[config.mk]
export PLATFORM = asap7
export DESIGN_NAME = mem_write_monitor
export DESIGN_NICKNAME = d
export VERILOG_FILES = /design/src/rtl/mem_write_monitor_pkg.sv /design/src/rtl/monitor_exp_table.sv /design/src/rtl/mem_write_monitor.sv
export SDC_FILE = /design/constraint.sdc
export NUM_CORES = 1
export LEC_CHECK = 0
export ABC_AREA = 1
export BUFFER_PORTS_ARGS = -buffer_cell BUFx2_ASAP7_75t_R
export CAP_MARGIN = 20
export CORE_MARGIN = 1.5
export CORE_UTILIZATION = 30
export CORNER = BC
export DETAILED_ROUTE_END_ITERATION = 6
export GPL_ROUTABILITY_DRIVEN = 0
export SLEW_MARGIN = 25
export SYNTH_ARGS = -nofsm -noshare
export SYNTH_HDL_FRONTEND = slang
export SYNTH_SLANG_ARGS = --single-unit
[constraint.sdc]
# times in ps, capacitances in fF
create_clock -name ph2 -period 350 [get_ports ph2]
set_input_delay 70 -clock ph2 [delete_from_list [all_inputs] [get_ports ph2]]
set_output_delay 70 -clock ph2 [all_outputs]
set_load 1 [all_outputs]
[src/rtl/mem_write_monitor_pkg.sv]
// Shared types for the data-memory write monitor: mode codes, FSM states and
// the expected-write table entry.
package mem_write_monitor_pkg;

    // Table entries store addresses and data up to these widths.
    localparam int unsigned ENTRY_AW = 32;
    localparam int unsigned ENTRY_DW = 32;

    localparam logic [1:0] MODE_ORDERED = 2'd0;
    localparam logic [1:0] MODE_STRICT  = 2'd1;
    localparam logic [1:0] MODE_ANY     = 2'd2;

    typedef enum logic [1:0] {
        ST_IDLE = 2'd0,
        ST_RUN  = 2'd1,
        ST_PASS = 2'd2,
        ST_FAIL = 2'd3
    } state_e;

    typedef struct packed {
        logic [ENTRY_AW-1:0] addr;
        logic [ENTRY_DW-1:0] data;
        logic                addr_care;
    } entry_t;

endpackage

[src/rtl/monitor_exp_table.sv]
// Expected-write register file: one synchronous write port, one asynchronous
// read port, no reset so contents survive a monitor reset.
module monitor_exp_table
    import mem_write_monitor_pkg::*;
#(
    parameter  int unsigned DEPTH = 8,
    localparam int unsigned IW    = $clog2(DEPTH)
) (
    input  logic          ph2,
    input  logic          we,
    input  logic [IW-1:0] wr_idx,
    input  entry_t        wr_entry,
    input  logic [IW-1:0] rd_idx,
    output entry_t        rd_entry_c
);

    entry_t mem_q [DEPTH];

    always_ff @(posedge ph2) begin
        if (we) begin
            mem_q[wr_idx] <= wr_entry;
        end
    end

    assign rd_entry_c = mem_q[rd_idx];

endmodule

[src/rtl/mem_write_monitor.sv]
// Self-check monitor for the core's data-memory write port: compares observed
// writes against a programmed table and reports a pass/fail verdict.
module mem_write_monitor
    import mem_write_monitor_pkg::*;
#(
    parameter  int unsigned AW    = 32,
    parameter  int unsigned DW    = 32,
    parameter  int unsigned DEPTH = 8,
    parameter  int unsigned CW    = 32,
    parameter  int unsigned MW    = 8,
    localparam int unsigned IW    = $clog2(DEPTH)
) (
    input  logic          ph2,
    input  logic          reset,
    input  logic          start,
    input  logic [1:0]    mode,
    input  logic [IW:0]   num_exp,
    input  logic [CW-1:0] timeout_cycles,
    input  logic          cfg_we,
    input  logic [IW-1:0] cfg_idx,
    input  logic [AW-1:0] cfg_addr,
    input  logic [DW-1:0] cfg_data,
    input  logic          cfg_addr_care,
    input  logic          memwrite,
    input  logic [AW-1:0] dataadr,
    input  logic [DW-1:0] writedata,
    output logic          busy,
    output logic          done,
    output logic          pass,
    output logic [IW:0]   matched,
    output logic [MW-1:0] mismatches,
    output logic [CW-1:0] cycles,
    output logic [AW-1:0] bad_addr,
    output logic [DW-1:0] bad_data
);

    localparam logic [IW:0] DEPTH_L = (IW+1)'(DEPTH);

    state_e        state_q, state_d;
    logic [1:0]    mode_q, mode_d;
    logic [IW:0]   num_exp_q, num_exp_d;
    logic [CW-1:0] timeout_q, timeout_d;
    logic [IW:0]   matched_q, matched_d;
    logic [MW-1:0] mismatches_q, mismatches_d;
    logic [CW-1:0] cycles_q, cycles_d;
    logic [AW-1:0] bad_addr_q, bad_addr_d;
    logic [DW-1:0] bad_data_q, bad_data_d;
    logic          busy_q, busy_d;
    logic          done_q, done_d;
    logic          pass_q, pass_d;

    logic          tbl_we_c;
    logic [IW-1:0] rd_idx_c;
    entry_t        wr_entry_c;
    entry_t        rd_entry_c;
    logic          hit_c;

    assign wr_entry_c = '{addr:      ENTRY_AW'(cfg_addr),
                          data:      ENTRY_DW'(cfg_data),
                          addr_care: cfg_addr_care};

    // ANY always compares against entry 0; other modes walk the table in order.
    assign rd_idx_c = (mode_q == MODE_ANY) ? '0 : matched_q[IW-1:0];

    assign hit_c = (writedata == DW'(rd_entry_c.data)) &&
                   (!rd_entry_c.addr_care || (dataadr == AW'(rd_entry_c.addr)));

    monitor_exp_table #(
        .DEPTH (DEPTH)
    ) u_table (
        .ph2        (ph2),
        .we         (tbl_we_c),
        .wr_idx     (cfg_idx),
        .wr_entry   (wr_entry_c),
        .rd_idx     (rd_idx_c),
        .rd_entry_c (rd_entry_c)
    );

    always_ff @(posedge ph2 or posedge reset) begin
        if (reset) begin
            state_q      <= ST_IDLE;
            mode_q       <= MODE_ORDERED;
            num_exp_q    <= '0;
            timeout_q    <= '0;
            matched_q    <= '0;
            mismatches_q <= '0;
            cycles_q     <= '0;
            bad_addr_q   <= '0;
            bad_data_q   <= '0;
            busy_q       <= 1'b0;
            done_q       <= 1'b0;
            pass_q       <= 1'b0;
        end else begin
            state_q      <= state_d;
            mode_q       <= mode_d;
            num_exp_q    <= num_exp_d;
            timeout_q    <= timeout_d;
            matched_q    <= matched_d;
            mismatches_q <= mismatches_d;
            cycles_q     <= cycles_d;
            bad_addr_q   <= bad_addr_d;
            bad_data_q   <= bad_data_d;
            busy_q       <= busy_d;
            done_q       <= done_d;
            pass_q       <= pass_d;
        end
    end

    always_comb begin
        state_d      = state_q;
        mode_d       = mode_q;
        num_exp_d    = num_exp_q;
        timeout_d    = timeout_q;
        matched_d    = matched_q;
        mismatches_d = mismatches_q;
        cycles_d     = cycles_q;
        bad_addr_d   = bad_addr_q;
        bad_data_d   = bad_data_q;
        tbl_we_c     = 1'b0;

        case (state_q)
            ST_IDLE, ST_PASS, ST_FAIL: begin
                tbl_we_c = cfg_we;
                if (start) begin
                    state_d      = ST_RUN;
                    mode_d       = mode;
                    num_exp_d    = (num_exp > DEPTH_L) ? DEPTH_L : num_exp;
                    timeout_d    = timeout_cycles;
                    matched_d    = '0;
                    mismatches_d = '0;
                    cycles_d     = '0;
                    bad_addr_d   = '0;
                    bad_data_d   = '0;
                end
            end
            ST_RUN: begin
                if (num_exp_q == '0) begin
                    state_d = ST_PASS;
                end else if (memwrite) begin
                    if (hit_c) begin
                        if (mode_q == MODE_ANY) begin
                            matched_d = (IW+1)'(1);
                            state_d   = ST_PASS;
                        end else begin
                            matched_d = matched_q + (IW+1)'(1);
                            if (matched_d == num_exp_q) begin
                                state_d = ST_PASS;
                            end
                        end
                    end else begin
                        if (mismatches_q != '1) begin
                            mismatches_d = mismatches_q + MW'(1);
                        end
                        bad_addr_d = dataadr;
                        bad_data_d = writedata;
                        if (mode_q == MODE_STRICT) begin
                            state_d = ST_FAIL;
                        end
                    end
                end
                // Timeout only applies when the compare did not already end the
                // session, so a completing hit on the same edge wins.
                if (state_d == ST_RUN) begin
                    if ((timeout_q != '0) && (cycles_q == timeout_q - CW'(1))) begin
                        state_d = ST_FAIL;
                    end else if (cycles_q != '1) begin
                        cycles_d = cycles_q + CW'(1);
                    end
                end
            end
            default: state_d = ST_IDLE;
        endcase

        busy_d = (state_d == ST_RUN);
        done_d = (state_d == ST_PASS) || (state_d == ST_FAIL);
        pass_d = (state_d == ST_PASS);
    end

    assign busy       = busy_q;
    assign done       = done_q;
    assign pass       = pass_q;
    assign matched    = matched_q;
    assign mismatches = mismatches_q;
    assign cycles     = cycles_q;
    assign bad_addr   = bad_addr_q;
    assign bad_data   = bad_data_q;

endmodule

Word-level counts from Yosys, hierarchy flattened
Memories as Yosys holds them, arrays and structs flattened.
Cells that the tools add are included.
- bits in registers: 151
- word-level logic and storage cells: 97
- output and inout bits: 111
- memory bits (writable): 520
- bits of input ports: 175
- memories: 1
- eq/ne operators: 24
- add/subtract/negate cells: 4
- multiplexer cells: 41
- reduce and logical (&&, ||, !) cells: 14
- $lt $le $gt $ge: 1
- memories (memory ; depth ; width ; rd ports ; clocked after memory_dff ; write ports ; RTL line ; source):
    u_table.mem_q ; 8 ; 65 ; 1 ; 0 ; 1 ; monitor_exp_table.sv:17 ; entry_t mem_q [DEPTH];
- operators with widths (operator ; number):
    two-way mux 32 bit ; 10
    one-hot mux 32 bit (2 select lines) ; 3
    equality test 32 bit ; 3
    two-way mux 8 bit ; 5
    adder 32 x 1 -> 32 bit, second input constant ; 1
    != test 32 bit, second input constant ; 1
    nonzero test 32 bit ; 1
    subtractor 32 x 1 -> 32 bit, second input constant ; 1
    two-way mux 4 bit ; 6
    two-way mux 2 bit ; 10
    != test 2 bit, second input constant ; 9
    one-hot mux 8 bit (2 select lines) ; 1
    AND reduction 4 bit ; 3
    equality test 2 bit, second input constant ; 5
    adder 8 x 1 -> 8 bit, second input constant ; 1
    equality test 2 x 1 -> 1 bit, second input constant ; 4
    != test 8 bit, second input constant ; 1
    one-hot mux 4 bit (2 select lines) ; 1
    AND reduction 5 bit ; 1
    adder 4 x 1 -> 4 bit, second input constant ; 1
    equality test 4 bit ; 1
    greater-than comparator 4 bit, second input constant ; 1
    zero test 4 bit ; 1
    one-hot mux 2 bit (2 select lines) ; 1
    other kinds (8) ; 12

Logic depth before layout (Yosys ltp)
Gate-level depths: netlist of the first run.
An unclocked memory read counts as a cell.
- word-level depth: 15
- gate-level depth with buffers: 25
- depth with buffers taken out: 21

Cells and area by module
A second synthesis of the first run with hierarchy kept.
- cells, all modules: 4285
- area, all modules: 538.687 um^2
- by module, submodules not included (module ; cells each ; instances ; seq. area each (um^2) ; area each (um^2)):
    monitor_exp_table ; 3157 ; 1 ; 151.632 ; 383.600
    mem_write_monitor ; 1128 ; 1 ; 56.862 ; 155.087

Worst setup path after synthesis of the first run
OpenSTA, ideal clock, no wires.
- path type: reg-to-reg
- from: register cycles_q[0], in the netlist cycles[0]
- to: register cycles_q[1], in the netlist cycles[1]
- library setup time: 14.8 ps
- data arrival time: 375.5 ps
- period minus slack after synthesis: 390.3 ps
- required time: 335.2 ps
- path buffers: 1
- path slack: -40.3 ps
- stages on the path, launching flop included: 21
- cells stage by stage: DFFASRHQNx1 NOR2x2 NAND2x2 NOR2x2 AND2x2 NAND3x1 NOR2x2 NAND2x1 NOR2x1 AND3x1 NAND2x2 NOR2x1 AND2x4 NAND2x2 NOR2x1 INVx2 NAND3x1 OAI21x1 BUFx6f NAND2x2 NAND2x2
- longest elaborated chain between the ends: 5
- RTL lines (what ; RTL line ; source):
    start: declaration ; mem_write_monitor.sv:45 ; logic [CW-1:0] cycles_q, cycles_d;
    start signal: assignment ; mem_write_monitor.sv:100 ; cycles_q <= cycles_d;
    adder 32 x 1 -> 32 bit ; mem_write_monitor.sv:167 ; cycles_d = cycles_q + CW'(1);
    two-way mux 32 bit ; mem_write_monitor.sv:166 ; end else if (cycles_q != '1) begin
    two-way mux 32 bit ; mem_write_monitor.sv:164 ; if ((timeout_q != '0) && (cycles_q == timeout_q - CW'(1))) begin
    two-way mux 32 bit ; mem_write_monitor.sv:163 ; if (state_d == ST_RUN) begin
    one-hot mux 32 bit (2 select lines) ; mem_write_monitor.sv:121 ; case (state_q)
Several ways; a longest one is shown, not always the timed one. The select of a mux whose other input is x is not followed.
A chain may end at the register's enable or synchronous reset.

Worst setup path after layout of the first run
- from: register mode_q[0]
- to: register bad_addr_q[0], in the netlist bad_addr[0]
- longest elaborated chain between the ends: 8
- RTL lines (what ; RTL line ; source):
    start: declaration ; mem_write_monitor.sv:40 ; logic [1:0] mode_q, mode_d;
    start signal: assignment ; mem_write_monitor.sv:95 ; mode_q <= mode_d;
    equality test 2 bit * ; mem_write_monitor.sv:63 ; assign rd_idx_c = (mode_q == MODE_ANY) ? '0 : matched_q[IW-1:0];
    two-way mux 3 bit * ; mem_write_monitor.sv:63 ;
    memory read (8 x 65 bit) * ; - ;
    equality test 32 bit or zero test 1 bit (tied branches) ; mem_write_monitor.sv:66 ; (!rd_entry_c.addr_care || (dataadr == AW'(rd_entry_c.addr)));
    logical OR 1 bit ; mem_write_monitor.sv:66 ;
    logical AND 1 bit * ; mem_write_monitor.sv:65 ; assign hit_c = (writedata == DW'(rd_entry_c.data)) &&
    != test 2 bit (no line) * ; - ;
    AND reduction 4 bit (no line) * ; - ;
    end signal: assignment ; mem_write_monitor.sv:101 ; bad_addr_q <= bad_addr_d;
    end: declaration ; mem_write_monitor.sv:46 ; logic [AW-1:0] bad_addr_q, bad_addr_d;
Mark *: on every way between the ends. The rest lies on a longest branch, timed or not.

==> results of run 1 <==
[metal layers]
metal  track usage  up-vias  wire, um
M7               0        -         0
M5          0.0135        0       402
M3           0.165     2216      8520
M2           0.203    27900      7470
M6               0        0         0
M1               -    19300         -
M4          0.0194      245      1590
[repair_timing]
action | in CTS | in global routing
hold buffers | 34 | 0
gates resized for setup | 117 | 111
gates cloned | 13 | 15
pin swaps | 19 | 93
hold endpoints to repair | 37 | 0
setup buffers | 23 | 25
setup endpoints to repair | 112 | 112
[critical path: stages, from the launching register on]
cell and delay, ps:
DFFASRHQNx1_ASAP7_75t_R 46, BUFx3_ASAP7_75t_R 18, INVx3_ASAP7_75t_R 7, OAI21x1_ASAP7_75t_R 13, BUFx6f_ASAP7_75t_R 19, BUFx12f_ASAP7_75t_R 26, BUFx12f_ASAP7_75t_R 16, OAI21x1_ASAP7_75t_R 5
NOR2x1_ASAP7_75t_R 10, OAI21x1_ASAP7_75t_R 14, AOI21x1_ASAP7_75t_R 9, NOR2x1_ASAP7_75t_R 16, NOR2x1_ASAP7_75t_R 13, NAND2x1_ASAP7_75t_R 10, NOR2x1_ASAP7_75t_R 10, NAND2x1_ASAP7_75t_R 12
OAI21x1_ASAP7_75t_R 18, NAND2x2_ASAP7_75t_R 19, OA21x2_ASAP7_75t_R 32, INVx5_ASAP7_75t_R 16, BUFx12f_ASAP7_75t_R 20, AO32x1_ASAP7_75t_R 29
[report_power, final]
| part | internal (mW) | switching (mW) | total (mW) |
|---|---|---|---|
| combinational | 4.11 | 4.91 | 9.02 |
| clock | 1.93 | 1.20 | 3.13 |
| sequential | 5.39 | 0.903 | 6.30 |
[kinds of logic after synthesis]
kind of cell / share of synthesized area
compound gates: 0.275
flops: 0.315
simple gates: 0.291
buf+inv: 0.102
xor+xnor: 0.0167
other cells: 0.0000661
[cells in the final DEF, fill, tap and decap left out, drive strengths merged]
cell type	n
AO32	69
AOI211	21
OA211	1
AO221	1
OR2	10
XNOR2	16
DFFASRHQN	150
OA21	252
OR5	1
AOI21	468
NOR2	981
AO21	477
NOR3	36
DFFHQN	520
AND4	11
AND2	23
BUF	910
OR4	9
AND3	91
XOR2	53
OR3	2
NAND3	70
OAI21	406
AO22	3
INV	841
NAND2	848
TIEHI	150
CKINVDC	5
[through the flow]
step | power (mW) | setup TNS (ps)
after global routing | 19.1 | -9740
final | 18.4 | -8176
after detailed placement | 15.0 | -7646
after global placement | 15.0 | -7373
after floorplan | 13.6 | -531
after CTS | 18.2 | -6428
[state kept, by name (all words and copies together), names as in the netlist]
register       flops
u_table.mem_q    520
bad_addr          32
bad_data          32
cycles            32
timeout_q         32
mismatches         8
matched            4
num_exp_q          4
mode_q             2
busy               1
done               1
pass               1
state_q            1
[area by class of cell]
class	instances	area, um^2	area share
clock buffers	66	22.3	0.0291
clock inverters	14	2.64	0.00344
inverters	831	36.8	0.0480
multi-input cells	3849	390	0.509
flip-flops and latches	670	208	0.272
well taps	433	12.6	0.0165
tie cells	150	6.56	0.00856
repair buffers	844	86.7	0.113
repair inverters	1	0.102	0.000133
[path summary, 6_finish.rpt]
check                           slack [ps]  depth (start not counted)       start           end
min in group asynchronous               28                          2       reset  bad_addr[16]
worst min register to register          39                          1  matched[3]    matched[3]
worst max register to register         -84                         21   mode_q[0]   bad_addr[0]
worst min-delay path                    12                          2  num_exp[0]  num_exp_q[0]
max in group asynchronous              232                          3       reset  num_exp_q[1]
worst max-delay path                   -84                         21   mode_q[0]   bad_addr[0]
==> impl_metrics.env, run 1 <==
export IMPL_port_buffer_count=285
export IMPL_synth_commonest_cells="NOR2x1_ASAP7_75t_R, INVx1_ASAP7_75t_R, NAND2x1_ASAP7_75t_R"
export IMPL_crit_arrival_ps=500
export IMPL_drc=0
export IMPL_leakagePower_nw=486
export IMPL_finalCoreUtilization=0.350
export IMPL_dpl_worst_slack_ps=-84.6
export IMPL_core_area_mm2=0.00219
export IMPL_timing_critical_path_required_ps=416
export IMPL_drt_pass1_iter_count=4
export IMPL_clk_latency_ps=77
export IMPL_die_area_mm2=0.00250
export IMPL_post_route_cells_drive_above_1_share=0.223
export IMPL_slew_headroom=0.334
export IMPL_timing_final_hold_violations=0
export IMPL_synth_lib_cells_used_distinct=41
export IMPL_actual_transition_at_the_worst_max_transition_pin_ps=213
export IMPL_routed_wire_length_per_instance_um=2.62
export IMPL_setup_ws_ps=-84.1
export IMPL_placed_cells_incl_taps=6672
export IMPL_number_of_global_route_vias_before_repair=43900
export IMPL_cts_root_buf="BUFx16f_ASAP7_75t_R"
export IMPL_mappedNetlistArea_um2=662
export IMPL_netlist_top_cell_by_area="DFFHQNx1_ASAP7_75t_R"
export IMPL_vias=49600
export IMPL_grt_setup_unrepaired="true"
export IMPL_clock_tree_htree_level_count=2
export IMPL_vdd_drop_max_uv=6660
export IMPL_overall_overflow_remaining_after_global_route=0
export IMPL_synth_largest_type_area_fraction=0.229
export IMPL_ys_top_cells_by_area="DFFHQNx1_ASAP7_75t_R, NOR2x1_ASAP7_75t_R, NAND2x1_ASAP7_75t_R"
export IMPL_nNetsFinal=6565
export IMPL_synth_warnings=1
export IMPL_num_io_pins=286
export IMPL_gr_usage_all_layers=0.0826
export IMPL_power_per_cell_area_mw_per_mm2=24100
export IMPL_run_status="finished with violations"
export IMPL_timing_setup_critical_path_class="reg2reg"
export IMPL_tritoncts_num_sinks=670
export IMPL_hold_worst_slack_ps=11.6
export IMPL_fillCellCount=10200
export IMPL_skew_ps=10.6
export IMPL_failed_checks="setup timing"
export IMPL_finalCriticalPeriod_ps=434
export IMPL_clock_tree_buffer_depth=3
export IMPL_sequential_area_share_after_synthesis=0.315
export IMPL_yosys_register_bits=670
export IMPL_report_final_setup_viol=112
export IMPL_crit_path_capture_type="flip-flop"
export IMPL_worstHoldPathType="in2reg"
export IMPL_areaGrowthSynthToFinish_pct=15.9
export IMPL_clkTransAtPathRegs_ps=14
export IMPL_first_pass_grt_wire_length_mm=25.8
export IMPL_max_freq_mhz=2300
export IMPL_tritoncts="done"
export IMPL_antenna_left=0
export IMPL_synthesis_area_per_instance_um2=0.116
export IMPL_place_detailed_hpwl_mm=13.2
export IMPL_cts_buffers=43
export IMPL_drv_cap=0
export IMPL_floorplan_die_height_um=50.0
export IMPL_critPathMaxFanout=9
export IMPL_grt_max_degree=69
export IMPL_synth_most_common_cell="NOR2x1_ASAP7_75t_R"
export IMPL_first_iter_violations=745
export IMPL_post_route_period_util=1.24
export IMPL_antenna_diode_count=0
export IMPL_postSynth_asyncResetShare=0.224
export IMPL_finish_cell_count_without_fillers=6858
export IMPL_finalWirelength_mm=18.0
export IMPL_slew_viol_final=0
export IMPL_floorplan_die_width_um=50.0
export IMPL_yosys_most_used_dff="DFFHQNx1_ASAP7_75t_R"
export IMPL_place_area_um2=720
export IMPL_initial_utilization=0.302
export IMPL_syn_inst=5694
export IMPL_start_kind="flip-flop"
export IMPL_drt_vias_per_instance=7.24
export IMPL_layout_cell_area_non_filler_um2=767
export IMPL_core_rowCount=173
(Power assumes the default switching activity.)
==> run 2, diff against run 1 <==
--- a/config.mk
+++ b/config.mk
@@ -5,7 +5,6 @@
 export SDC_FILE = /design/constraint.sdc
 export NUM_CORES = 1
 export LEC_CHECK = 0
-export ABC_AREA = 1
 export BUFFER_PORTS_ARGS = -buffer_cell BUFx2_ASAP7_75t_R
 export CAP_MARGIN = 20
 export CORE_MARGIN = 1.5
==> impl_metrics.env, run 2 <==
export IMPL_run_status="finished with violations"
export IMPL_failed_checks="setup timing"
export IMPL_postSynth_asyncResetShare=0.224
export IMPL_first_pass_grt_wire_length_mm=18.1
export IMPL_max_freq_mhz=2360
export IMPL_first_iter_violations=781
export IMPL_fillCellCount=7015
export IMPL_tritoncts="done"
export IMPL_antenna_left=0
export IMPL_skew_ps=10.3
export IMPL_areaGrowthSynthToFinish_pct=16.5
export IMPL_finalCriticalPeriod_ps=424
export IMPL_worstHoldPathType="in2reg"
export IMPL_synthesis_area_per_instance_um2=0.138
export IMPL_drv_cap=0
export IMPL_drt_pass1_iter_count=4
export IMPL_tritoncts_num_sinks=670
export IMPL_actual_transition_at_the_worst_max_transition_pin_ps=152
export IMPL_synth_commonest_cells="AO21x1_ASAP7_75t_R, NOR2x1_ASAP7_75t_R, DFFHQNx1_ASAP7_75t_R"
export IMPL_number_of_global_route_vias_before_repair=28800
export IMPL_synth_lib_cells_used_distinct=41
export IMPL_synth_xor_area_share=0.0361
export IMPL_ys_top_cells_by_area="DFFHQNx1_ASAP7_75t_R, DFFASRHQNx1_ASAP7_75t_R, AO21x1_ASAP7_75t_R"
export IMPL_place_detailed_hpwl_mm=9.23
export IMPL_place_area_um2=521
export IMPL_yosys_most_used_dff="DFFHQNx1_ASAP7_75t_R"
export IMPL_crit_path_capture_type="flip-flop"
export IMPL_overall_overflow_remaining_after_global_route=0
export IMPL_clock_tree_buffer_depth=3
export IMPL_seq_power_share=0.451
export IMPL_synth_largest_type_area_fraction=0.325
export IMPL_largest_reg_flops=520
export IMPL_vdd_drop_max_uv=7400
export IMPL_crit_arrival_ps=493
export IMPL_layout_commonest_cell="AO21x1_ASAP7_75t_R"
export IMPL_slew_headroom=0.524
export IMPL_die_area_mm2=0.00180
export IMPL_sequential_area_share_after_synthesis=0.447
export IMPL_grt_max_degree=55
export IMPL_synth_adder_area_share=0
export IMPL_power_internal_mw=9.82
export IMPL_timing_critical_path_required_ps=419
export IMPL_start_kind="flip-flop"
export IMPL_floorplan_die_width_um=42.4
export IMPL_clkTransAtPathRegs_ps=17
export IMPL_synth_most_common_cell="AO21x1_ASAP7_75t_R"
export IMPL_finalWirelength_mm=12.5
export IMPL_clk_latency_ps=81
export IMPL_cts_buffers=38
export IMPL_timing_final_hold_violations=0
export IMPL_sw_frac_of_total=0.310
export IMPL_dpl_worst_slack_ps=-68.5
export IMPL_floorplan_die_height_um=42.4
export IMPL_critPathMaxFanout=35
export IMPL_port_buffer_count=285
export IMPL_finalCoreUtilization=0.352
export IMPL_totalPowerFinal_mw=14.2
export IMPL_report_final_setup_viol=112
export IMPL_initial_utilization=0.302
export IMPL_num_io_pins=286
export IMPL_mappedNetlistArea_um2=467
export IMPL_nNetsFinal=4154
export IMPL_netlist_top_cell_by_area="DFFHQNx1_ASAP7_75t_R"
export IMPL_yosys_register_bits=670
export IMPL_dominant_combinational_cell_family_by_area_after_synthesis="compound AO/OA/AOI/OAI gates"
export IMPL_routed_wire_length_per_instance_um=2.85
export IMPL_pwr_share_clk=0.160
export IMPL_netSwitchingPower_mw=4.40
export IMPL_drc=0
export IMPL_synth_compound_area_share=0.241
export IMPL_layout_cells_most_common_list="AO21x1_ASAP7_75t_R, NOR2x1_ASAP7_75t_R, DFFHQNx1_ASAP7_75t_R"
export IMPL_synth_warnings=1
export IMPL_vias=33200
export IMPL_clock_tree_htree_level_count=2
export IMPL_grt_setup_unrepaired="true"
export IMPL_gr_usage_all_layers=0.0804
export IMPL_leakagePower_nw=332
export IMPL_slew_viol_final=0
export IMPL_core_rowCount=145
export IMPL_cts_root_buf="BUFx8_ASAP7_75t_R"
export IMPL_syn_inst=3392
export IMPL_layout_cell_area_non_filler_um2=544
export IMPL_post_route_cells_drive_above_1_share=0.278
export IMPL_post_synthesis_share_of_cell_area_spent_on_and_or_nand_and_nor_gates=0.222
export IMPL_post_route_period_util=1.21
export IMPL_power_per_cell_area_mw_per_mm2=26200
export IMPL_setup_ws_ps=-74.3
export IMPL_drt_vias_per_instance=7.60
export IMPL_power_combinational_fraction=0.390
export IMPL_regMostFlops="u_table.mem_q"
export IMPL_core_area_mm2=0.00154
export IMPL_timing_setup_critical_path_class="reg2reg"
export IMPL_antenna_diode_count=0
==> run 2: worst paths after layout <==
kind / slack [ps] / to / cells after the start / start
max: -74 / bad_addr[25] / 16 / mode_q[0]
min: 6 / bad_data[31] / 2 / writedata[31]
max reg2reg: -74 / bad_addr[25] / 16 / mode_q[0]
min reg2reg: 41 / num_exp_q[0] / 1 / num_exp_q[0]
max in group asynchronous: 248 / timeout_q[13] / 3 / reset
min in group asynchronous: 12 / timeout_q[24] / 2 / reset
==> run 2: metal layers <==
metal	track usage	vias up	wire length (um)
M3	0.147	1768	5440
M5	0.0199	0	465
M7	0	-	0
M1	-	12700	-
M2	0.197	18600	5110
M4	0.0314	234	1440
M6	0	0	0
==> run 2: critical path, cell delays in order (launching register included) <==
cell	delay (ps)
DFFASRHQNx1_ASAP7_75t_R	46
INVx2_ASAP7_75t_R	11
OA21x2_ASAP7_75t_R	24
BUFx3_ASAP7_75t_R	20
BUFx6f_ASAP7_75t_R	19
AO33x2_ASAP7_75t_R	36
AO22x1_ASAP7_75t_R	23
XOR2x2_ASAP7_75t_R	19
OR4x1_ASAP7_75t_R	25
OR4x1_ASAP7_75t_R	27
OA21x2_ASAP7_75t_R	26
BUFx6f_ASAP7_75t_R	17
NOR2x2_ASAP7_75t_R	8
BUFx6f_ASAP7_75t_R	13
NOR2x1_ASAP7_75t_R	9
BUFx6f_ASAP7_75t_R	18
AO22x2_ASAP7_75t_R	34
==> run 2: what timing repair did <==
| item | in CTS | in global routing |
|---|---|---|
| hold buffers | 35 | 1 |
| pin swaps | 5 | 10 |
| hold endpoints to repair | 35 | 1 |
| setup buffers | 13 | 6 |
| gates resized for setup | 29 | 13 |
| gates cloned | 3 | 1 |
| endpoints found under the setup margin | 112 | 112 |
==> run 2: cells by family (layout without fill, tap and decap cells) <==
| logic type | count (synthesis) | after routing |
|---|---|---|
| AND/OR/NAND/NOR | 1163 | 1164 |
| AO/OA/AOI/OAI | 1047 | 1047 |
| flip-flops | 670 | 670 |
| buffers and inverters | 406 | 871 |
| XOR/XNOR | 105 | 105 |
| other | 1 | 150 |
==> run 2: power by group through the flow <==
| stage | Clock, mW | Combinational [mW] | Sequential (mW) |
|---|---|---|---|
| 6_report | 2.27 | 5.54 | 6.41 |
| 5_1_grt | 2.38 | 5.78 | 6.49 |
| 4_1_cts | 2.29 | 5.51 | 6.42 |
| 3_5_place_dp | 0 | 5.42 | 6.50 |
| 3_3_place_gp | 0 | 5.39 | 6.51 |
| 2_1_floorplan | 0 | 4.40 | 6.47 |
==> run 2: layout make-up <==
type | count | area [um^2] | share of cell area
tie | 150 | 6.56 | 0.0121
clock inverter | 12 | 2.00 | 0.00367
inverter | 153 | 6.82 | 0.0125
sequential | 670 | 208 | 0.383
timing repair buffer | 650 | 60.6 | 0.111
tap | 363 | 10.6 | 0.0195
multi-input combinational | 2316 | 234 | 0.431
clock buffer | 56 | 14.4 | 0.0265
==> run 2: stage by stage <==
| stage | hold WS, ps | TNS, ps | std cells |
|---|---|---|---|
| finish | 6.15 | -7362 | 4370 |
| CTS | 0.0298 | -7523 | 4363 |
| floorplan | 38.6 | -4166 | 3541 |
| global placement | 40.4 | -6791 | 4244 |
| detailed placement | 40.3 | -6950 | 4244 |
| global route | 0.245 | -8258 | 4370 |
==> run 3, diff against run 2 <==
--- a/config.mk
+++ b/config.mk
@@ -10,9 +10,12 @@
 export CORE_MARGIN = 1.5
 export CORE_UTILIZATION = 30
 export CORNER = BC
+export CTS_CLUSTER_DIAMETER = 15
 export DETAILED_ROUTE_END_ITERATION = 6
 export GPL_ROUTABILITY_DRIVEN = 0
+export RECOVER_POWER = 50
 export SLEW_MARGIN = 25
 export SYNTH_ARGS = -nofsm -noshare
 export SYNTH_HDL_FRONTEND = slang
 export SYNTH_SLANG_ARGS = --single-unit
+export TNS_END_PERCENT = 10
==> impl_metrics.env, run 3 (synthesized netlist as in run 2, its figures left out) <==
export IMPL_run_status="finished with violations"
export IMPL_failed_checks="setup timing"
export IMPL_post_route_period_util=1.23
export IMPL_gr_usage_all_layers=0.0793
export IMPL_routed_wire_length_per_instance_um=2.85
export IMPL_clock_tree_buffer_depth=3
export IMPL_timing_setup_critical_path_class="reg2reg"
export IMPL_totalPowerFinal_mw=14.1
export IMPL_cell_by_cell_trace_of_the_critical_path="INVx3, BUFx12f, BUFx12f, NAND2x1, AO33x2, AO22x2, XOR2x2, OR4x1, OR4x1, OA21x2, OR3x2, AND3x4, BUFx3, AO221x1, OA211x2"
export IMPL_worstHoldPathType="in2reg"
export IMPL_power_internal_mw=9.68
export IMPL_slew_viol_final=0
export IMPL_worst_path_largest_cell_delay_ps=56
export IMPL_critPathTopFamily="simple AND/OR/NAND/NOR gates"
export IMPL_critical_path_slowest_cell="DFFASRHQNx1_ASAP7_75t_R"
export IMPL_slew_headroom=0.0377
export IMPL_timing_critical_path_required_ps=419
export IMPL_cts_root_buf="BUFx8_ASAP7_75t_R"
export IMPL_finalCriticalPeriod_ps=432
export IMPL_cts_buffers=37
export IMPL_antenna_diode_count=0
export IMPL_antenna_left=0
export IMPL_post_route_cells_drive_above_1_share=0.270
export IMPL_leakagePower_nw=323
export IMPL_largest_reg_flops=520
export IMPL_placed_cells_incl_taps=4225
export IMPL_die_area_mm2=0.00180
export IMPL_power_combinational_fraction=0.384
export IMPL_start_kind="flip-flop"
export IMPL_crit_arrival_ps=501
export IMPL_clock_tree_htree_level_count=2
export IMPL_grt_setup_unrepaired="true"
export IMPL_regMostFlops="u_table.mem_q"
export IMPL_report_final_setup_viol=148
export IMPL_worst_path_buf_inv=4
export IMPL_clk_latency_ps=79
export IMPL_drt_vias_per_instance=7.64
export IMPL_vias=33100
export IMPL_netSwitchingPower_mw=4.37
export IMPL_layout_commonest_cell="AO21x1_ASAP7_75t_R"
export IMPL_drv_cap=0
export IMPL_tritoncts="done"
export IMPL_num_io_pins=286
export IMPL_crit_path_capture_type="flip-flop"
export IMPL_setup_tns_ps=-8061
export IMPL_drc=0
export IMPL_port_buffer_count=285
export IMPL_floorplan_die_width_um=42.4
export IMPL_sw_frac_of_total=0.311
export IMPL_worstSetupStartpoint="matched[0]"
export IMPL_pwr_share_clk=0.159
export IMPL_areaGrowthSynthToFinish_pct=15.1
export IMPL_actual_transition_at_the_worst_max_transition_pin_ps=308
export IMPL_setup_ws_ps=-82.2
export IMPL_critPathMaxFanout=22
export IMPL_first_iter_violations=602
export IMPL_tritoncts_num_sinks=670
export IMPL_layout_cells_most_common_list="AO21x1_ASAP7_75t_R, NOR2x1_ASAP7_75t_R, DFFHQNx1_ASAP7_75t_R"
export IMPL_floorplan_die_height_um=42.4
export IMPL_regToRegStartpoint="matched[0]"
export IMPL_max_freq_mhz=2310
export IMPL_overall_overflow_remaining_after_global_route=0
export IMPL_first_pass_grt_wire_length_mm=17.9
export IMPL_nNetsFinal=4119
export IMPL_vdd_drop_max_uv=7420
export IMPL_finish_cell_count_without_fillers=4336
export IMPL_drt_pass1_iter_count=6
export IMPL_clkTransAtPathRegs_ps=16
export IMPL_initial_utilization=0.302
export IMPL_power_per_cell_area_mw_per_mm2=26200
export IMPL_worst_hold_startpoint="dataadr[8]"
export IMPL_grt_max_degree=77
export IMPL_number_of_global_route_vias_before_repair=28800
export IMPL_hold_worst_slack_ps=7.32
export IMPL_core_rowCount=145
export IMPL_core_area_mm2=0.00154
export IMPL_timing_final_hold_violations=0
export IMPL_place_detailed_hpwl_mm=9.22
export IMPL_skew_ps=10.8
export IMPL_finalWirelength_mm=12.3
export IMPL_seq_power_share=0.456
run 3: path summary, 6_finish.rpt:
check,end,slack (ps),cells past startpoint
worst max register to register,cycles[19],-82,15
min in group asynchronous,num_exp_q[3],63,2
worst min-delay path,bad_addr[8],7,2
worst min register to register,num_exp_q[0],41,1
max in group asynchronous,busy,150,3
worst max-delay path,cycles[19],-82,15
run 3: layout make-up:
cell class,instances,area [um^2]
Tap cell,363,10.6
Clock buffer,53,13.9
Tie cell,150,6.56
Sequential cell,670,208
Timing Repair Buffer,617,55.3
Multi-Input combinational cell,2315,233
Fill cell,7078,1010
Inverter,153,6.77
Clock inverter,15,2.06
run 3: power by group through the flow:
stage / logic (mW) / registers, mW / clock network [mW]
2_1_floorplan: 4.38 / 6.47 / 0
3_3_place_gp: 5.31 / 6.52 / 0
3_5_place_dp: 5.35 / 6.51 / 0
4_1_cts: 5.38 / 6.42 / 2.26
5_1_grt: 5.64 / 6.50 / 2.35
6_report: 5.40 / 6.42 / 2.24
run 3: metal layers:
metal | GRT usage | up-vias | routed length (um)
M4 | 0.0242 | 235 | 1270
M5 | 0.0172 | 6 | 430
M6 | 0.00328 | 2 | 19
M2 | 0.199 | 18500 | 5190
M3 | 0.145 | 1783 | 5420
M1 | - | 12600 | -
M7 | 0.00248 | - | 15
run 3: per-stage QoR:
stage | util | worst slack [ps] | area (um^2)
4_1_cts | 0.348 | -74.0 | 538
3_3_place_gp | 0.336 | -69.2 | 518
6_report | 0.348 | -82.2 | 537
2_1_floorplan | - | -89.3 | 475
3_5_place_dp | 0.336 | -68.2 | 518
5_1_grt | 0.348 | -89.2 | 537
run 3: repair_timing:
action | in CTS | in global routing
resized for setup | 20 | 11
hold buffers | 26 | 5
setup endpoints to repair | 112 | 112
gates cloned | 0 | 1
pin swaps | 3 | 7
hold endpoints to repair | 26 | 5
setup buffers | 2 | 8
